### src/rtl/menu_state_fsm.sv
// menu_state_fsm: menu/countdown/play sequencer with button edge detection and a timed 3-2-1-0 countdown
module menu_state_fsm #(
  parameter int COUNT_TICKS = 25_000_000
) (
  input  logic       pixel_clk,
  input  logic       reset,
  input  logic       btn_mode,
  input  logic       btn_start,
  input  logic       game_over,
  output logic       menu_active,
  output logic       countdown_active,
  output logic [7:0] countdown_value,
  output logic       game_mode_1p,
  output logic       game_active,
  output logic       game_start_pulse
);
  localparam int CW = $clog2(COUNT_TICKS);
  typedef enum logic [1:0] {MENU, COUNTDOWN, PLAY} state_t;
  state_t state, state_n;
  logic [1:0] s1, s2, s3, rise;
  logic [CW-1:0] cnt, cnt_n;
  logic [7:0] value_n;
  logic mode_n, pulse_n, wrap;
  assign rise = s2 & ~s3;
  assign wrap = cnt == CW'(COUNT_TICKS - 1);
  always_ff @(posedge pixel_clk)
    if (reset) begin
      s1 <= '1;
      s2 <= '1;
      s3 <= '1;
      state <= MENU;
      cnt <= '0;
      countdown_value <= 8'd3;
      game_mode_1p <= 1'b1;
      game_start_pulse <= 1'b0;
      menu_active <= 1'b1;
      countdown_active <= 1'b0;
      game_active <= 1'b0;
    end else begin
      s1 <= {btn_start, btn_mode};
      s2 <= s1;
      s3 <= s2;
      state <= state_n;
      cnt <= cnt_n;
      countdown_value <= value_n;
      game_mode_1p <= mode_n;
      game_start_pulse <= pulse_n;
      menu_active <= state_n == MENU;
      countdown_active <= state_n == COUNTDOWN;
      game_active <= state_n == PLAY;
    end
  always_comb begin
    state_n = state;
    cnt_n = '0;
    value_n = countdown_value;
    mode_n = game_mode_1p;
    pulse_n = 1'b0;
    case (state)
      MENU: begin
        if (rise[1]) begin
          state_n = COUNTDOWN;
          value_n = 8'd3;
        end else if (rise[0]) mode_n = ~game_mode_1p;
      end
      COUNTDOWN: begin
        cnt_n = wrap ? '0 : cnt + 1'b1;
        if (wrap && countdown_value == 8'd0) begin
          state_n = PLAY;
          value_n = 8'd3;
          pulse_n = 1'b1;
        end else if (wrap) value_n = countdown_value - 8'd1;
      end
      PLAY: state_n = game_over ? MENU : PLAY;
      default: state_n = MENU;
    endcase
  end
endmodule
### config.mk
export PLATFORM = asap7
export DESIGN_NAME = menu_state_fsm
export DESIGN_NICKNAME = d
export VERILOG_FILES = /design/src/rtl/menu_state_fsm.sv
export SDC_FILE = /design/constraint.sdc
export NUM_CORES = 1
export LEC_CHECK = 0
export BUFFER_PORTS_ARGS = -buffer_cell BUFx2_ASAP7_75t_R
export CAP_MARGIN = 20
export CORE_ASPECT_RATIO = 1.4
export CORE_MARGIN = 1.5
export CORE_UTILIZATION = 63
export CORNER = TC
export DETAILED_ROUTE_END_ITERATION = 10
export PLACE_DENSITY = 0.85
export SLEW_MARGIN = 20
export SYNTH_ARGS = -nofsm -noshare
export SYNTH_HDL_FRONTEND = slang
export SYNTH_SLANG_ARGS = --single-unit
### constraint.sdc
# times in ps, capacitances in fF
create_clock -name pixel_clk -period 545 [get_ports pixel_clk]
set_input_delay 27.25 -clock pixel_clk [delete_from_list [all_inputs] [get_ports pixel_clk]]
set_output_delay 27.25 -clock pixel_clk [all_outputs]
set_load 1 [all_outputs]
### asap7_excerpts/config.mk
# From asap7/config.mk (excerpt)
# A value set with ?= is a default, which the design's own settings replace.
export DONT_USE_CELLS          = *x1p*_ASAP7* *xp*_ASAP7*
export DONT_USE_CELLS          += SDF* ICG*
export IO_PLACER_H             ?= M4
export IO_PLACER_V             ?= M5
export PLACE_DENSITY ?= 0.60
export MIN_ROUTING_LAYER       ?= M2
export MIN_CLK_ROUTING_LAYER   ?= M4
export MAX_ROUTING_LAYER       ?= M7
### asap7_excerpts/tech.lef
# From asap7/lef/asap7_tech_1x_201209.lef (excerpt)
LAYER M2
  TYPE ROUTING ;
  DIRECTION HORIZONTAL ;
  WIDTH 0.018 ;
  PITCH 0.045 0.036 ;
END M2
LAYER M3
  TYPE ROUTING ;
  DIRECTION VERTICAL ;
  PITCH 0.036 ;
  WIDTH 0.018 ;
END M3
LAYER M4
  TYPE ROUTING ;
  DIRECTION HORIZONTAL ;
  PITCH 0.048 ;
  WIDTH 0.024 ;
END M4
LAYER M5
  TYPE ROUTING ;
  DIRECTION VERTICAL ;
  PITCH 0.048 ;
  WIDTH 0.024 ;
END M5
LAYER M6
  TYPE ROUTING ;
  DIRECTION HORIZONTAL ;
  PITCH 0.064 ;
  WIDTH 0.032 ;
END M6
LAYER M7
  TYPE ROUTING ;
  DIRECTION VERTICAL ;
  PITCH 0.064 ;
  WIDTH 0.032 ;
  TYPE ROUTING ;
  DIRECTION VERTICAL ;
END M7
# From asap7/lef/asap7sc7p5t_28_R_1x_220121a.lef (excerpt)
SITE asap7sc7p5t
  CLASS CORE ;
  SIZE 0.054 BY 0.270 ;
END asap7sc7p5t
### asap7_excerpts/setRC.tcl
# From asap7/setRC.tcl (excerpt)
# kohm/um and fF/um, for estimates until the routed wires are extracted.
set_layer_rc -layer M2 -resistance 4.62311E-02 -capacitance 1.84542E-01
set_layer_rc -layer M3 -resistance 3.63251E-02 -capacitance 1.53955E-01
set_layer_rc -layer M4 -resistance 2.03083E-02 -capacitance 1.89434E-01
set_layer_rc -layer M5 -resistance 1.93005E-02 -capacitance 1.71593E-01
set_layer_rc -layer M6 -resistance 1.18619E-02 -capacitance 1.76146E-01
set_layer_rc -layer M7 -resistance 1.25311E-02 -capacitance 1.47030E-01
set_wire_rc -signal -resistance 3.23151E-02 -capacitance 1.73323E-01
set_wire_rc -clock -resistance 5.13971E-02 -capacitance 1.44549E-01
### asap7_excerpts/cells.lib
/* An excerpt, not the whole library; the values are those that the flow read. Cells: for some kinds
   of gate, the type with the most total area after synthesis of run 1. Some cells of the worst
   setup path after synthesis of run 1 are included. Delay tables are given for some arcs of that
   path. Further tables are examples, with their first few index points only. Units and nominal
   conditions, the same in each file, are given once. Other cells, attributes and tables are
   omitted. */
/* asap7/lib/NLDM/asap7sc7p5t_SEQ_RVT_TT_nldm_220123.lib */
library (asap7sc7p5t_SEQ_RVT_TT_nldm_220123) {
  delay_model : table_lookup;
  capacitive_load_unit (1,ff);
  leakage_power_unit : "1pW";
  time_unit : "1ps";
  voltage_unit : "1V";
  nom_temperature : 25;
  nom_voltage : 0.7;
  operating_conditions (PVT_0P7V_25C) {
    process : 1;
    temperature : 25;
    voltage : 0.7;
  }
  lu_table_template (delay_template_7x7) {
    variable_1 : input_net_transition;
    variable_2 : total_output_net_capacitance;
  }
  power_lut_template (passive_power_template_7x1) {
    variable_1 : input_transition_time;
  }
  cell (DFFHQNx1_ASAP7_75t_R) {
    area : 0.2916;
    leakage_power () {
      value : 229.737;
    }
    pin (QN) {
      direction : output;
      function : "IQN";
      max_capacitance : 46.08;
      timing () {
        related_pin : "CLK";
        timing_sense : non_unate;
        timing_type : rising_edge;
        cell_fall (delay_template_7x7) {
          index_1 ("5, 10, 20, 40, 80, 160, 320");
          index_2 ("0.72, 1.44, 2.88, 5.76, 11.52, 23.04, 46.08");
          values ( \
            "45.3965, 50.6291, 58.9449, 71.3712, 92.0028, 130.155, 205.035", \
            "47.1353, 52.3665, 60.6831, 73.1098, 93.7363, 131.906, 206.78", \
            "50.4067, 55.6394, 63.9543, 76.3841, 97.0178, 135.181, 210.049", \
            "56.0443, 61.2689, 69.5821, 82.014, 102.663, 140.816, 215.688", \
            "63.7522, 69.0054, 77.3232, 89.7627, 110.403, 148.556, 223.446", \
            "74.2208, 79.4393, 87.7537, 100.194, 120.85, 159.017, 233.905", \
            "88.24, 93.4425, 101.744, 114.199, 134.848, 173.039, 247.907" \
          );
        }
      }
    }
    pin (CLK) {
      direction : input;
      capacitance : 0.474736;
      internal_power () {
        when : "(!D * !QN)";
        fall_power (passive_power_template_7x1) {
          index_1 ("5, 10");
          values ( \
            "0.573837, 0.570405" \
          );
        }
      }
    }
    pin (D) {
      direction : input;
      capacitance : 0.558822;
    }
    ff (IQN,IQNN) {
      clocked_on : "CLK";
      next_state : "!D";
    }
  }
}
/* asap7/lib/NLDM/asap7sc7p5t_SIMPLE_RVT_TT_nldm_211120.lib.gz */
library (asap7sc7p5t_SIMPLE_RVT_TT_nldm_211120) {
  lu_table_template (delay_template_7x7_x1) {
    variable_1 : input_net_transition;
    variable_2 : total_output_net_capacitance;
  }
  power_lut_template (power_template_7x7_x1) {
    variable_1 : input_transition_time;
    variable_2 : total_output_net_capacitance;
  }
  cell (AND2x2_ASAP7_75t_R) {
    area : 0.08748;
    pin (Y) {
      direction : output;
      function : "(A * B)";
      max_capacitance : 92.16;
      timing () {
        related_pin : "B";
        timing_sense : positive_unate;
        timing_type : combinational;
        cell_rise (delay_template_7x7_x1) {
          index_1 ("5, 10, 20, 40, 80, 160, 320");
          index_2 ("1.44, 2.88, 5.76, 11.52, 23.04, 46.08, 92.16");
          values ( \
            "19.3874, 22.9997, 29.2926, 41.028, 63.9819, 109.645, 200.823", \
            "21.042, 24.6474, 30.9179, 42.684, 65.5665, 111.298, 202.421", \
            "24.0901, 27.6689, 33.958, 45.7099, 68.6626, 114.338, 205.529", \
            "29.1856, 32.8519, 39.2134, 50.9233, 73.883, 119.549, 210.757", \
            "35.9253, 39.6315, 46.0417, 57.8838, 80.9535, 126.654, 217.862", \
            "44.7857, 48.6958, 55.1477, 66.9493, 90.0904, 136.087, 227.247", \
            "55.5272, 59.9823, 66.7524, 78.5316, 101.355, 147.208, 238.648" \
          );
        }
      }
    }
    pin (A) {
      direction : input;
      capacitance : 0.483326;
    }
    pin (B) {
      direction : input;
      capacitance : 0.526322;
    }
  }
  cell (AND3x1_ASAP7_75t_R) {
    area : 0.08748;
    leakage_power () {
      value : 100.76;
    }
    pin (Y) {
      direction : output;
      function : "(A * B * C)";
      max_capacitance : 46.08;
    }
    pin (A) {
      direction : input;
      capacitance : 0.589755;
    }
    pin (B) {
      direction : input;
      capacitance : 0.553015;
    }
    pin (C) {
      direction : input;
      capacitance : 0.55229;
    }
  }
  cell (NAND2x1_ASAP7_75t_R) {
    area : 0.08748;
    leakage_power () {
      value : 91.2355;
    }
    pin (Y) {
      direction : output;
      function : "(!A) + (!B)";
      max_capacitance : 46.08;
      internal_power () {
        related_pin : "B";
        rise_power (power_template_7x7_x1) {
          index_1 ("5, 10, 20");
          index_2 ("0.72, 1.44, 2.88");
          values ( \
            "0.193895, 0.201608, 0.207855", \
            "0.186267, 0.19231, 0.1993", \
            "0.178721, 0.183319, 0.190284" \
          );
        }
      }
    }
    pin (A) {
      direction : input;
      capacitance : 0.990183;
    }
    pin (B) {
      direction : input;
      capacitance : 0.990331;
    }
  }
  cell (OR5x1_ASAP7_75t_R) {
    area : 0.11664;
    pin (Y) {
      direction : output;
      function : "(A) + (B) + (C) + (D) + (E)";
      max_capacitance : 46.08;
      timing () {
        related_pin : "D";
        timing_sense : positive_unate;
        timing_type : combinational;
        cell_fall (delay_template_7x7_x1) {
          index_1 ("5, 10, 20, 40, 80, 160, 320");
          index_2 ("0.72, 1.44, 2.88, 5.76, 11.52, 23.04, 46.08");
          values ( \
            "44.6908, 49.2115, 56.4954, 68.3549, 88.8618, 127.063, 201.907", \
            "45.8259, 50.3696, 57.6235, 69.4994, 90.048, 128.197, 203.048", \
            "47.8468, 52.3726, 59.6515, 71.5095, 92.0576, 130.219, 205.047", \
            "51.3961, 55.9351, 63.1926, 75.0521, 95.6129, 133.757, 208.621", \
            "56.8545, 61.5112, 68.937, 80.9289, 101.544, 139.736, 214.59", \
            "64.6444, 69.4907, 77.1637, 89.4684, 110.467, 149.096, 224.027", \
            "76.0607, 81.3462, 89.5397, 102.439, 123.923, 162.694, 238.036" \
          );
        }
      }
    }
    pin (A) {
      direction : input;
      capacitance : 0.516661;
    }
    pin (B) {
      direction : input;
      capacitance : 0.469667;
    }
    pin (C) {
      direction : input;
      capacitance : 0.468006;
    }
    pin (D) {
      direction : input;
      capacitance : 0.468636;
    }
    pin (E) {
      direction : input;
      capacitance : 0.505944;
    }
  }
}
[Cells and area after synthesis of run 1, for the excerpt's cell types]
Cells by type
  DFFHQNx1: number 44, area 12.830 um^2
  NAND2x1: number 27, area 2.362 um^2
  AND3x1: number 26, area 2.274 um^2
  AND2x2: number 8, area 0.700 um^2
  OR5x1: number 5, area 0.583 um^2
  other types (21): number 112, area 9.900 um^2
  all cells: number 222, area 28.650 um^2

[Cell delays on the worst setup path before layout of run 1]
Ideal clock, no wire load.
Launch
  path kind: register to register
  clock arrival at the launching flip-flop: 0.0 ps
Arcs
  DFFHQNx1: pins CLK -> QN, edge in and out rise -> fall, slew at the input 0.0 ps, load 3.71 fF, cell delay 60.8 ps, arrival at the output 60.8 ps
  OR5x1: pins A -> Y, edge in and out fall -> fall, slew at the input 40.2 ps, load 4.10 fF, cell delay 61.8 ps, arrival at the output 122.6 ps
  OR5x1: pins D -> Y, edge in and out fall -> fall, slew at the input 39.5 ps, load 4.23 fF, cell delay 68.7 ps, arrival at the output 191.3 ps
  OR3x2: pins B -> Y, edge in and out fall -> fall, slew at the input 40.3 ps, load 4.20 fF, cell delay 49.9 ps, arrival at the output 241.2 ps
  OR2x2: pins B -> Y, edge in and out fall -> fall, slew at the input 24.2 ps, load 2.46 fF, cell delay 31.0 ps, arrival at the output 272.2 ps
  XOR2x2: pins B -> Y, edge in and out fall -> rise, slew at the input 15.3 ps, load 0.53 fF, cell delay 33.7 ps, arrival at the output 305.9 ps
  AND2x2: pins B -> Y, edge in and out rise -> rise, slew at the input 9.5 ps, load 0.56 fF, cell delay 18.7 ps, arrival at the output 324.5 ps
At the end point
  data arrival time: 324.5 ps
  required time: 527.6 ps
  setup slack: 203.1 ps

==> results.md, run 1 <==
Floorplanning:
- The die width is 8.699 um.
- The core outline area is 44.40 um^2.
- In this run the count of I/O pins placed on the die edge is 18.
- Row generation in the floorplan step produced 29 rows.
- The floorplan step defined a die boundary enclosing 95.51 um^2.
- For this configuration, the core starts out at a cell density of 64.53%.
- The die extent in y is 10.98 um.

STA:
- The final sum of negative setup slack is 0 ps.
- The count of endpoints failing hold in the final timing report is 0.
- The worst-case clock skew is 6.526 ps.
- The post-route minimum period is 364.6 ps.
- The setup violation total in the final timing report is 0.
- Hold timing on the final database bottoms out at a slack of 2.733 ps.
- The tightest slew margin relative to the limit is 72.28%.
- The final critical-path share of the clock period is 66.91%.
- The transition time at the pin with the least slew margin is 88.69 ps.
- The final max-slew violation count is 0.
- Setup slack on the critical path of the routed design comes to 180.4 ps.
- The maximum achievable frequency is 2.742 GHz.
- Setup repair after global routing left no endpoint under its margin.

Synth:
- The post-synthesis instance area is 28.65 um^2.
- The cell count after synthesis came out at 222.
- Summing the areas of all and, or, nand and nor instances in the mapped netlist gives 35.57% of the synthesized area.
- Summing the sequential cell areas from Yosys gives 44.78% of the chip area.
- Summing the areas of all compound-gate instances in the mapped netlist gives 10.03% of the synthesized area.
- The count of distinct cell types in the synthesized netlist is 26.
- The largest family of logic cells by synthesized area is simple AND/OR/NAND/NOR gates.
- The average cell area after synthesis is 0.1291 um^2.
- Summing the areas of all fa, ha and maj instances in the mapped netlist gives 0% of the synthesized area.
- By area the synthesized netlist is led by DFFHQNx1, NAND2x1, AND3x1.
- The top cell type by area accounts for 44.78% of the synthesized area.
- The register bit count reported by yosys is 44.
- The count of yosys warnings during synthesis is 1.
- Summing the areas of all xor and xnor instances in the mapped netlist gives 3.969% of the synthesized area.
- Of all cell types, the one taking the most synthesized area is DFFHQNx1.
- The total nets after synthesis is 227.

Power:
- The leakage power is 28.80 nW.
- Dividing total power by cell area gives a power density of 4600 mW/mm^2.
- The maximum resistive drop on vdd is 2.261 mV.

Clock tree:
- The CTS clock-pin slew for the worst setup and hold paths is 46 ps.
- The number of buffers between clock root and the deepest sink is 2.
- The clock latency on the worst-skew pair is 58 ps.
- The number of clock buffers added by TritonCTS is 5.
- Clock tree synthesis selected as its root buffer the cell BUFx2.
- The clock sink count is 44.
- TritonCTS built the clock tree.
- The maximum level of the CTS H-tree is 2.

Critical path:
- The cell type of the slowest stage on the worst timing path is OR5x1.
- The critical path in this run is classified as reg2reg.
- The worst flop-to-flop path startpoint is cnt[1].
- STA puts the critical path data required time at 591 ps.
- The gate family responsible for the most delay along the worst path is simple AND/OR/NAND/NOR gates.
- The origin of the worst setup path is cnt[1].
- The cell occurring most often along the worst timing path is OR5x1.
- Walking the worst path, the cells encountered are OR5x1 -> OR5x1 -> OR3x2 -> OR2x2 -> XOR2x2 -> AND2x2.
- The highest fanout seen on the critical path is 7.
- The largest single stage delay on the critical path is 73 ps.
- The number of buffer and inverter instances along the worst setup path is 0.
- The data arrival time of the critical path is 411 ps.
- The kind of launch point of the worst setup path is a register.
- STA classifies the critical path endpoint as a register.

Final layout:
- The post-route netlist has 25.91% of its cells at a drive strength greater than 1.
- The library cell used most frequently in the layout, excluding fill and tap cells, is DFFHQNx1.
- The area growth from synthesis to layout is 12.47%.
- Leaving out fill and tap cells, the most frequent cells in the layout are DFFHQNx1, BUFx2, INVx1, NAND2x1, AND3x1.
- The final-layout fill cell count is 242.
- Once layout is complete, the cells apart from fillers number 305.
- After the last flow step, the layout net total stands at 251.
- The number of antenna diodes in the final layout is 0.
- With fillers left out, the area of the finished cells amounts to 32.22 um^2.

Placement:
- The setup slack after placement is 185.7 ps.
- The cell area after placement is 31.14 um^2.
- After detailed placement, the design holds a cell count of 291.
- The quantity of I/O buffers inserted on ports is 17.
- The congestion estimate from routability-driven global placement came to 0.5032.
- The HPWL after detailed placement is 320 um.

Run:
- Across the run, the number of max-cap violations was 0.

Drt:
- After detailed routing, the number of vias per cell comes to 6.069.
- The average routed wire per standard cell is 1.413 um.
- After detailed routing, the total wire length is 431 um.
- The remaining number of nets flagged by the antenna check after routing is 0.
- After the first detailed-routing iteration, the DRC count stood at 25.
- The first-pass iteration count of the detailed router is 2.
- After detailed routing, the number of remaining DRC violations is 0.
- The total via count after detailed routing is 1851.

Run status:
- The run finished with clean final reports.

GRT:
- The via count of the first global-routing pass is 1792.
- Global routing consumed, over all layers together, 5.603% of the routing resources.
- The leftover overflow at the end of global routing is 0.
- Entering global routing, the biggest net connects 22 pins.
- The wire length of the first global-routing pass is 732 um.

Worst hold path:
- The hold path startpoint is reset.
- The worst min-delay path category is in2reg.
-- through the flow --
stage	utilization [%]	power, mW
final	72.58	0.1482
after floorplan	-	0.1038
after detailed placement	70.15	0.1047
after CTS	72.58	0.1484
after global placement	70.15	0.1047
after global routing	72.58	0.1510
-- per-layer routing --
| metal | vias to the layer above | global-route usage (%) | wire (um) |
|---|---|---|---|
| M6 | 0 | 0 | 0 |
| M1 | 792 | - | - |
| M3 | 61 | 12.19 | 228 |
| M2 | 985 | 11.31 | 170 |
| M4 | 13 | 1.557 | 18 |
| M5 | 0 | 1.898 | 13 |
| M7 | - | 0 | 0 |
-- registers in the layout (all words and copies together) (netlist names) --
signal / cells
state: 1
game_mode_1p: 1
game_active: 1
cnt: 25
s2: 2
s1: 2
s3: 2
menu_active: 1
countdown_value: 8
game_start_pulse: 1
-- Yosys cell counts --
cell type / number
AND2x4: 1
DFFHQNx1: 44
XOR2x2: 4
AOI21x1: 1
XNOR2x2: 2
AOI211x1: 2
OR3x1: 15
AND2x2: 8
OA33x2: 1
BUFx2: 6
OR3x2: 1
OR4x1: 4
OA21x2: 4
AO21x1: 13
OR5x1: 5
INVx1: 27
AND5x1: 3
OR2x2: 12
AND3x1: 26
AO22x1: 1
NAND3x1: 1
XNOR2x1: 1
NOR2x1: 5
NAND2x1: 27
AND4x1: 3
OAI21x1: 5
-- kinds of logic after synthesis --
logic type,Yosys count
and+or+nand+nor,111
xor gates and xnor gates,7
DFF,44
buffers and inverters,33
AOI/OAI and AO/OA,27
-- power by group --
part | switching (mW) | internal, mW | leakage, nW
sequential | 0.000505 | 0.0953 | 9.60
combinational | 0.00251 | 0.00265 | 18.5
clock | 0.0346 | 0.0127 | 0.674
-- timing repair --
item	4_1_cts	5_1_grt
endpoints found under the hold margin	6	0
resized for setup	0	0
setup buffers	0	0
hold buffers	6	0
-- worst reg2reg max path, stage delays in order (launching register included) --
cell and delay, ps:
DFFHQNx1 72, OR5x1 67, OR5x1 74, OR3x2 54, OR2x2 33, XOR2x2 35, AND2x2 19
-- area by class of cell --
cell class                      count  area (um^2)  share of cell area [%]
Sequential cell                    44        12.83                   39.82
Clock inverter                      3       0.2770                  0.8597
Clock buffer                        5       0.3645                   1.131
Multi-Input combinational cell    145        14.20                   44.07
Inverter                           27        1.181                   3.665
Timing Repair Buffer               23        1.677                   5.204
Tap cell                           58        1.691                   5.249
-- worst paths after layout --
kind | slack [ps] | cells past startpoint | to
max | 180 | 6 | cnt[20]
min | 3 | 3 | game_active
max reg2reg | 180 | 6 | cnt[20]
min reg2reg | 44 | 1 | s2[0]
Note: power is estimated with default switching activity, not from simulation.
==> run 2: changes to the inputs <==
Settings changed: ABC_AREA from default to 1, CORE_UTILIZATION 63 to 54, PLACE_DENSITY 0.85 to 0.77.
Clock period 545 ps to 290 ps, I/O delays scaled along.
==> run 2 against run 1 <==
  * Clock power rose by 88%
  * Hold slack improved by 9.8 ps
  * Final area rose by 25%
  * First-iteration DRC count rose by 20%
  * Via count rose by 18%
  * Critical path type unchanged
==> results.md, run 2 <==
Run status:
- The run finished with clean final reports.

Synth:
- In the synthesized netlist, the cells that appear most often are INVx1, DFFHQNx1, NAND2x1.
- Of the synthesized area, sequential elements account for 36.51%.
- Counting flops with an async set or reset pin after synthesis yields a share of 0%.
- The number of nets in the synthesized netlist is 285.
- The post-synthesis instance area is 35.14 um^2.
- After synthesis, the cell types taking the most area are DFFHQNx1, NAND2x1, NOR2x1.
- The count of distinct cell types in the synthesized netlist is 26.
- The largest area contributor in the synthesized netlist is DFFHQNx1.
- Dividing the synthesized area by the synthesized cell count gives 0.1255 um^2.
- In the synthesized netlist the dominant register cell turns out to be DFFHQNx1.
- For this run, the number of Yosys warnings is 1.
- The most frequent cell after synthesis is INVx1.
- Summed over its instances, the top area cell type makes up 36.51% of the synthesized netlist area.
- Counting flops and latches in the post-synthesis netlist gives 44.
- The gate count of the mapped netlist is 280.

Drt:
- After detailed routing, the average wire length per cell comes to 1.316 um.
- The total via count after detailed routing is 2177.
- The count of unresolved DRC violations after routing is 0.
- In the detailed route, the total length drawn on M4 is 19 um.
- Once detail routing completed, the nets flagged for antenna violations numbered 0.
- The wire length reported by the detailed router is 512 um.
- For this block, wires on M2 add up to 193 um.
- The number of violations reported at the end of detailed-routing iteration 0 is 30.
- The routed wire length on M3 is 286 um.
- The first detailed-routing pass took 3 iterations.
- Dividing the detail-routed via count by the number of cells gives 5.596.

STA:
- The final critical-path share of the clock period is 96.13%.
- Setup repair after global routing left no endpoint under its margin.
- The final max-slew violation count is 0.
- For the pin with the worst max-slew slack, the measured transition is 83.51 ps.
- The clock arrives with 5.982 ps of skew.
- After routing, the total negative slack on setup checks comes to 0 ps.
- The tightest slew margin relative to the limit is 73.90%.
- The clock period could shrink to 278.8 ps.
- The maximum achievable frequency is 3.587 GHz.
- The count of endpoints failing hold in the final timing report was 0.
- The setup violation total in the final timing report is 0.

Final layout:
- The number of nets in the layout is 325.
- Counting flops per register, the top entry is cnt.
- In the final layout, the registers with the most flip-flops are cnt (25), countdown_value (8).
- Summing all flip-flop and latch instances after layout gives 12.83 um^2.
- The area taken by multi-input logic gates is 19.76 um^2.
- Relative to the synthesized area, the layout overhead comes to 14.48%.
- The number of flip-flops in the largest register is 25.
- Leaving out fill and tap cells, the most frequent cell in the layout is INVx1.
- The count of placed standard cells in the final layout, fillers left out is 389.
- The library cells used most frequently in the layout, excluding fill and tap cells, are INVx1, DFFHQNx1, NAND2x1.
- The fraction of final layout cells sized beyond drive strength 1 is 27.10%.
- The layout has 361 filler cells.
- 0 antenna diodes ended up in the layout.

GRT:
- The global-route usage over all layers is 5.295%.
- The via count of the first global-routing pass was 2152.
- For this run the aggregate overflow at the end of global routing stands at 0.
- The largest net degree at the start of global routing is 18.
- The first global-routing pass estimated 866 um of wire.

Run:
- The number of max-capacitance violations reported is 0.

Critical path:
- In this run the worst path has a maximum fanout of 8.
- The origin of the worst setup path is cnt[0].
- The endpoint class of the critical path is a register.
- At the worst endpoint, the required time is 336 ps.
- The data arrival time of the critical path is 324 ps.
- The worst setup path is of the reg2reg kind.
- The kind of launch point of the worst setup path is a register.
- The worst register-to-register path begins at cnt[0].

Floorplanning:
- The die covers 123.1 um^2.
- The effective utilization at floorplan is 56.26%.
- Measured along the x axis, the die boundary spans 9.817 um.
- The region available for standard cell placement spans 62.46 um^2.
- The number of placed I/O pins is 18.
- The die extent in y is 12.54 um.
- In this run the core area contains 34 standard-cell rows.

Placement:
- The detailed placer's ending HPWL is 403.4 um.
- The quantity of I/O buffers inserted on ports is 17.
- Counting tap cells, the placed design contains a total of 367 instances.
- At the end of routability-driven placement, the weighted congestion stood at 0.5070.

Power:
- The sequential power share is 62.8%.
- The switching fraction of total power is 25.29%.
- Dividing total power by cell area gives a power density of 7201 mW/mm^2.
- The part of the total power dissipated in the clock network is 30.7%.
- The share of total power dissipated in combinational logic is 6.6%.
- The leakage power is 35.87 nW.
- The cell internal power dissipation is 216.4 uW.
- Across the VDD grid, the largest voltage drop is 1.655 mV.
- Summed over all nets, the switching power comes to 73.24 uW.

Clock tree:
- The number of gates resized after CTS was 0.
- The number of clock buffers inserted by TritonCTS is 5.
- The root buffer cell is BUFx2.
- The maximum level of the CTS H-tree is 2.
- The clock sink count is 44.
- Counting along the longest clock path gives a buffer depth of 2.
- TritonCTS built the clock tree.
- The clock latency on the worst-skew pair is 57 ps.
- After clock tree synthesis, the clock-pin slew on the worst setup and hold paths is 43 ps.

Worst hold path:
- In this run the worst hold path is classified as in2reg.
- The hold path startpoint is reset.
-- run 2: changes by cell type after synthesis, moves of 5 or more --
cell     delta
AO21x1      -5
AOI21x1    +17
NOR2x2      +5
OAI21x1    +13
OR2x2      -10
AND3x1     -17
OR3x1      -13
INVx1      +18
NAND2x1    +15
NOR2x1     +31
OR5x1       -5
AND3x4      +6
-- run 2: routing by layer --
layer	GRT usage (%)	up-vias	part of all wire, %
M1	-	952	-
M2	9.849	1160	38
M4	1.300	14	3.7
M5	1.796	0	2.5
M7	0	-	0
M6	0	0	0
M3	12.36	51	56
-- run 2: logic make-up after synthesis --
group	count (synthesis)	synth area share, %
simple gates	132	38.05
buf+inv	50	7.261
compound gates	46	14.52
flops	44	36.51
xor+xnor	8	3.651
-- run 2: what timing repair did --
| action | 4_1_cts | 5_1_grt |
|---|---|---|
| setup buffers | 0 | 3 |
| hold buffers | 11 | 0 |
| hold endpoints to repair | 5 | 0 |
| endpoints found under the setup margin | 0 | 17 |
-- run 2: cell type report --
type / instances / share of cell area, %
multi-input cells: 186 / 49.11
flip-flops and latches: 44 / 31.90
clock buffers: 6 / 1.196
clock inverters: 2 / 0.4349
repair buffers: 38 / 7.539
inverters: 45 / 4.893
well taps: 68 / 4.929
-- run 2: path summary, 6_finish.rpt --
check                           slack (ps)  depth (start not counted)            endpoint
worst max-delay path                    11                          9  countdown_value[1]
worst min register to register          45                          1               s2[1]
worst min-delay path                    13                          5  countdown_value[0]
worst max register to register          11                          9  countdown_value[1]
-- run 2: stage by stage --
step | area, um^2 | utilization (%) | power (mW) | hold WS, ps | setup WS [ps]
finish | 40.23 | 64.40 | 0.2897 | 12.56 | 11.23
global route | 40.23 | 64.40 | 0.2981 | 10.54 | 0.06764
CTS | 39.85 | 63.80 | 0.2917 | 11.28 | 2.806
detailed placement | 38.39 | 61.46 | 0.2065 | 41.07 | 3.414
global placement | 38.39 | 61.46 | 0.2064 | 40.87 | 6.156
floorplan | 35.14 | - | 0.2032 | 24.62 | 14.97
-- run 2: critical path: stages, from the launching register on --
cell and delay (ps):
DFFHQNx1 73, NOR2x2 26, NAND2x2 25, NOR2x2 21, NAND2x2 19, NOR2x2 22
AOI21x1 16, BUFx3 31, OAI21x1 18, NAND2x2 14
-- run 2: power by group through the flow --
stage	Combinational (mW)	Sequential (mW)	Clock (mW)
detailed placement	0.0164	0.190	0
global route	0.0202	0.182	0.0960
finish	0.0190	0.182	0.0888
CTS	0.0187	0.182	0.0912
global placement	0.0163	0.190	0
floorplan	0.0132	0.190	0
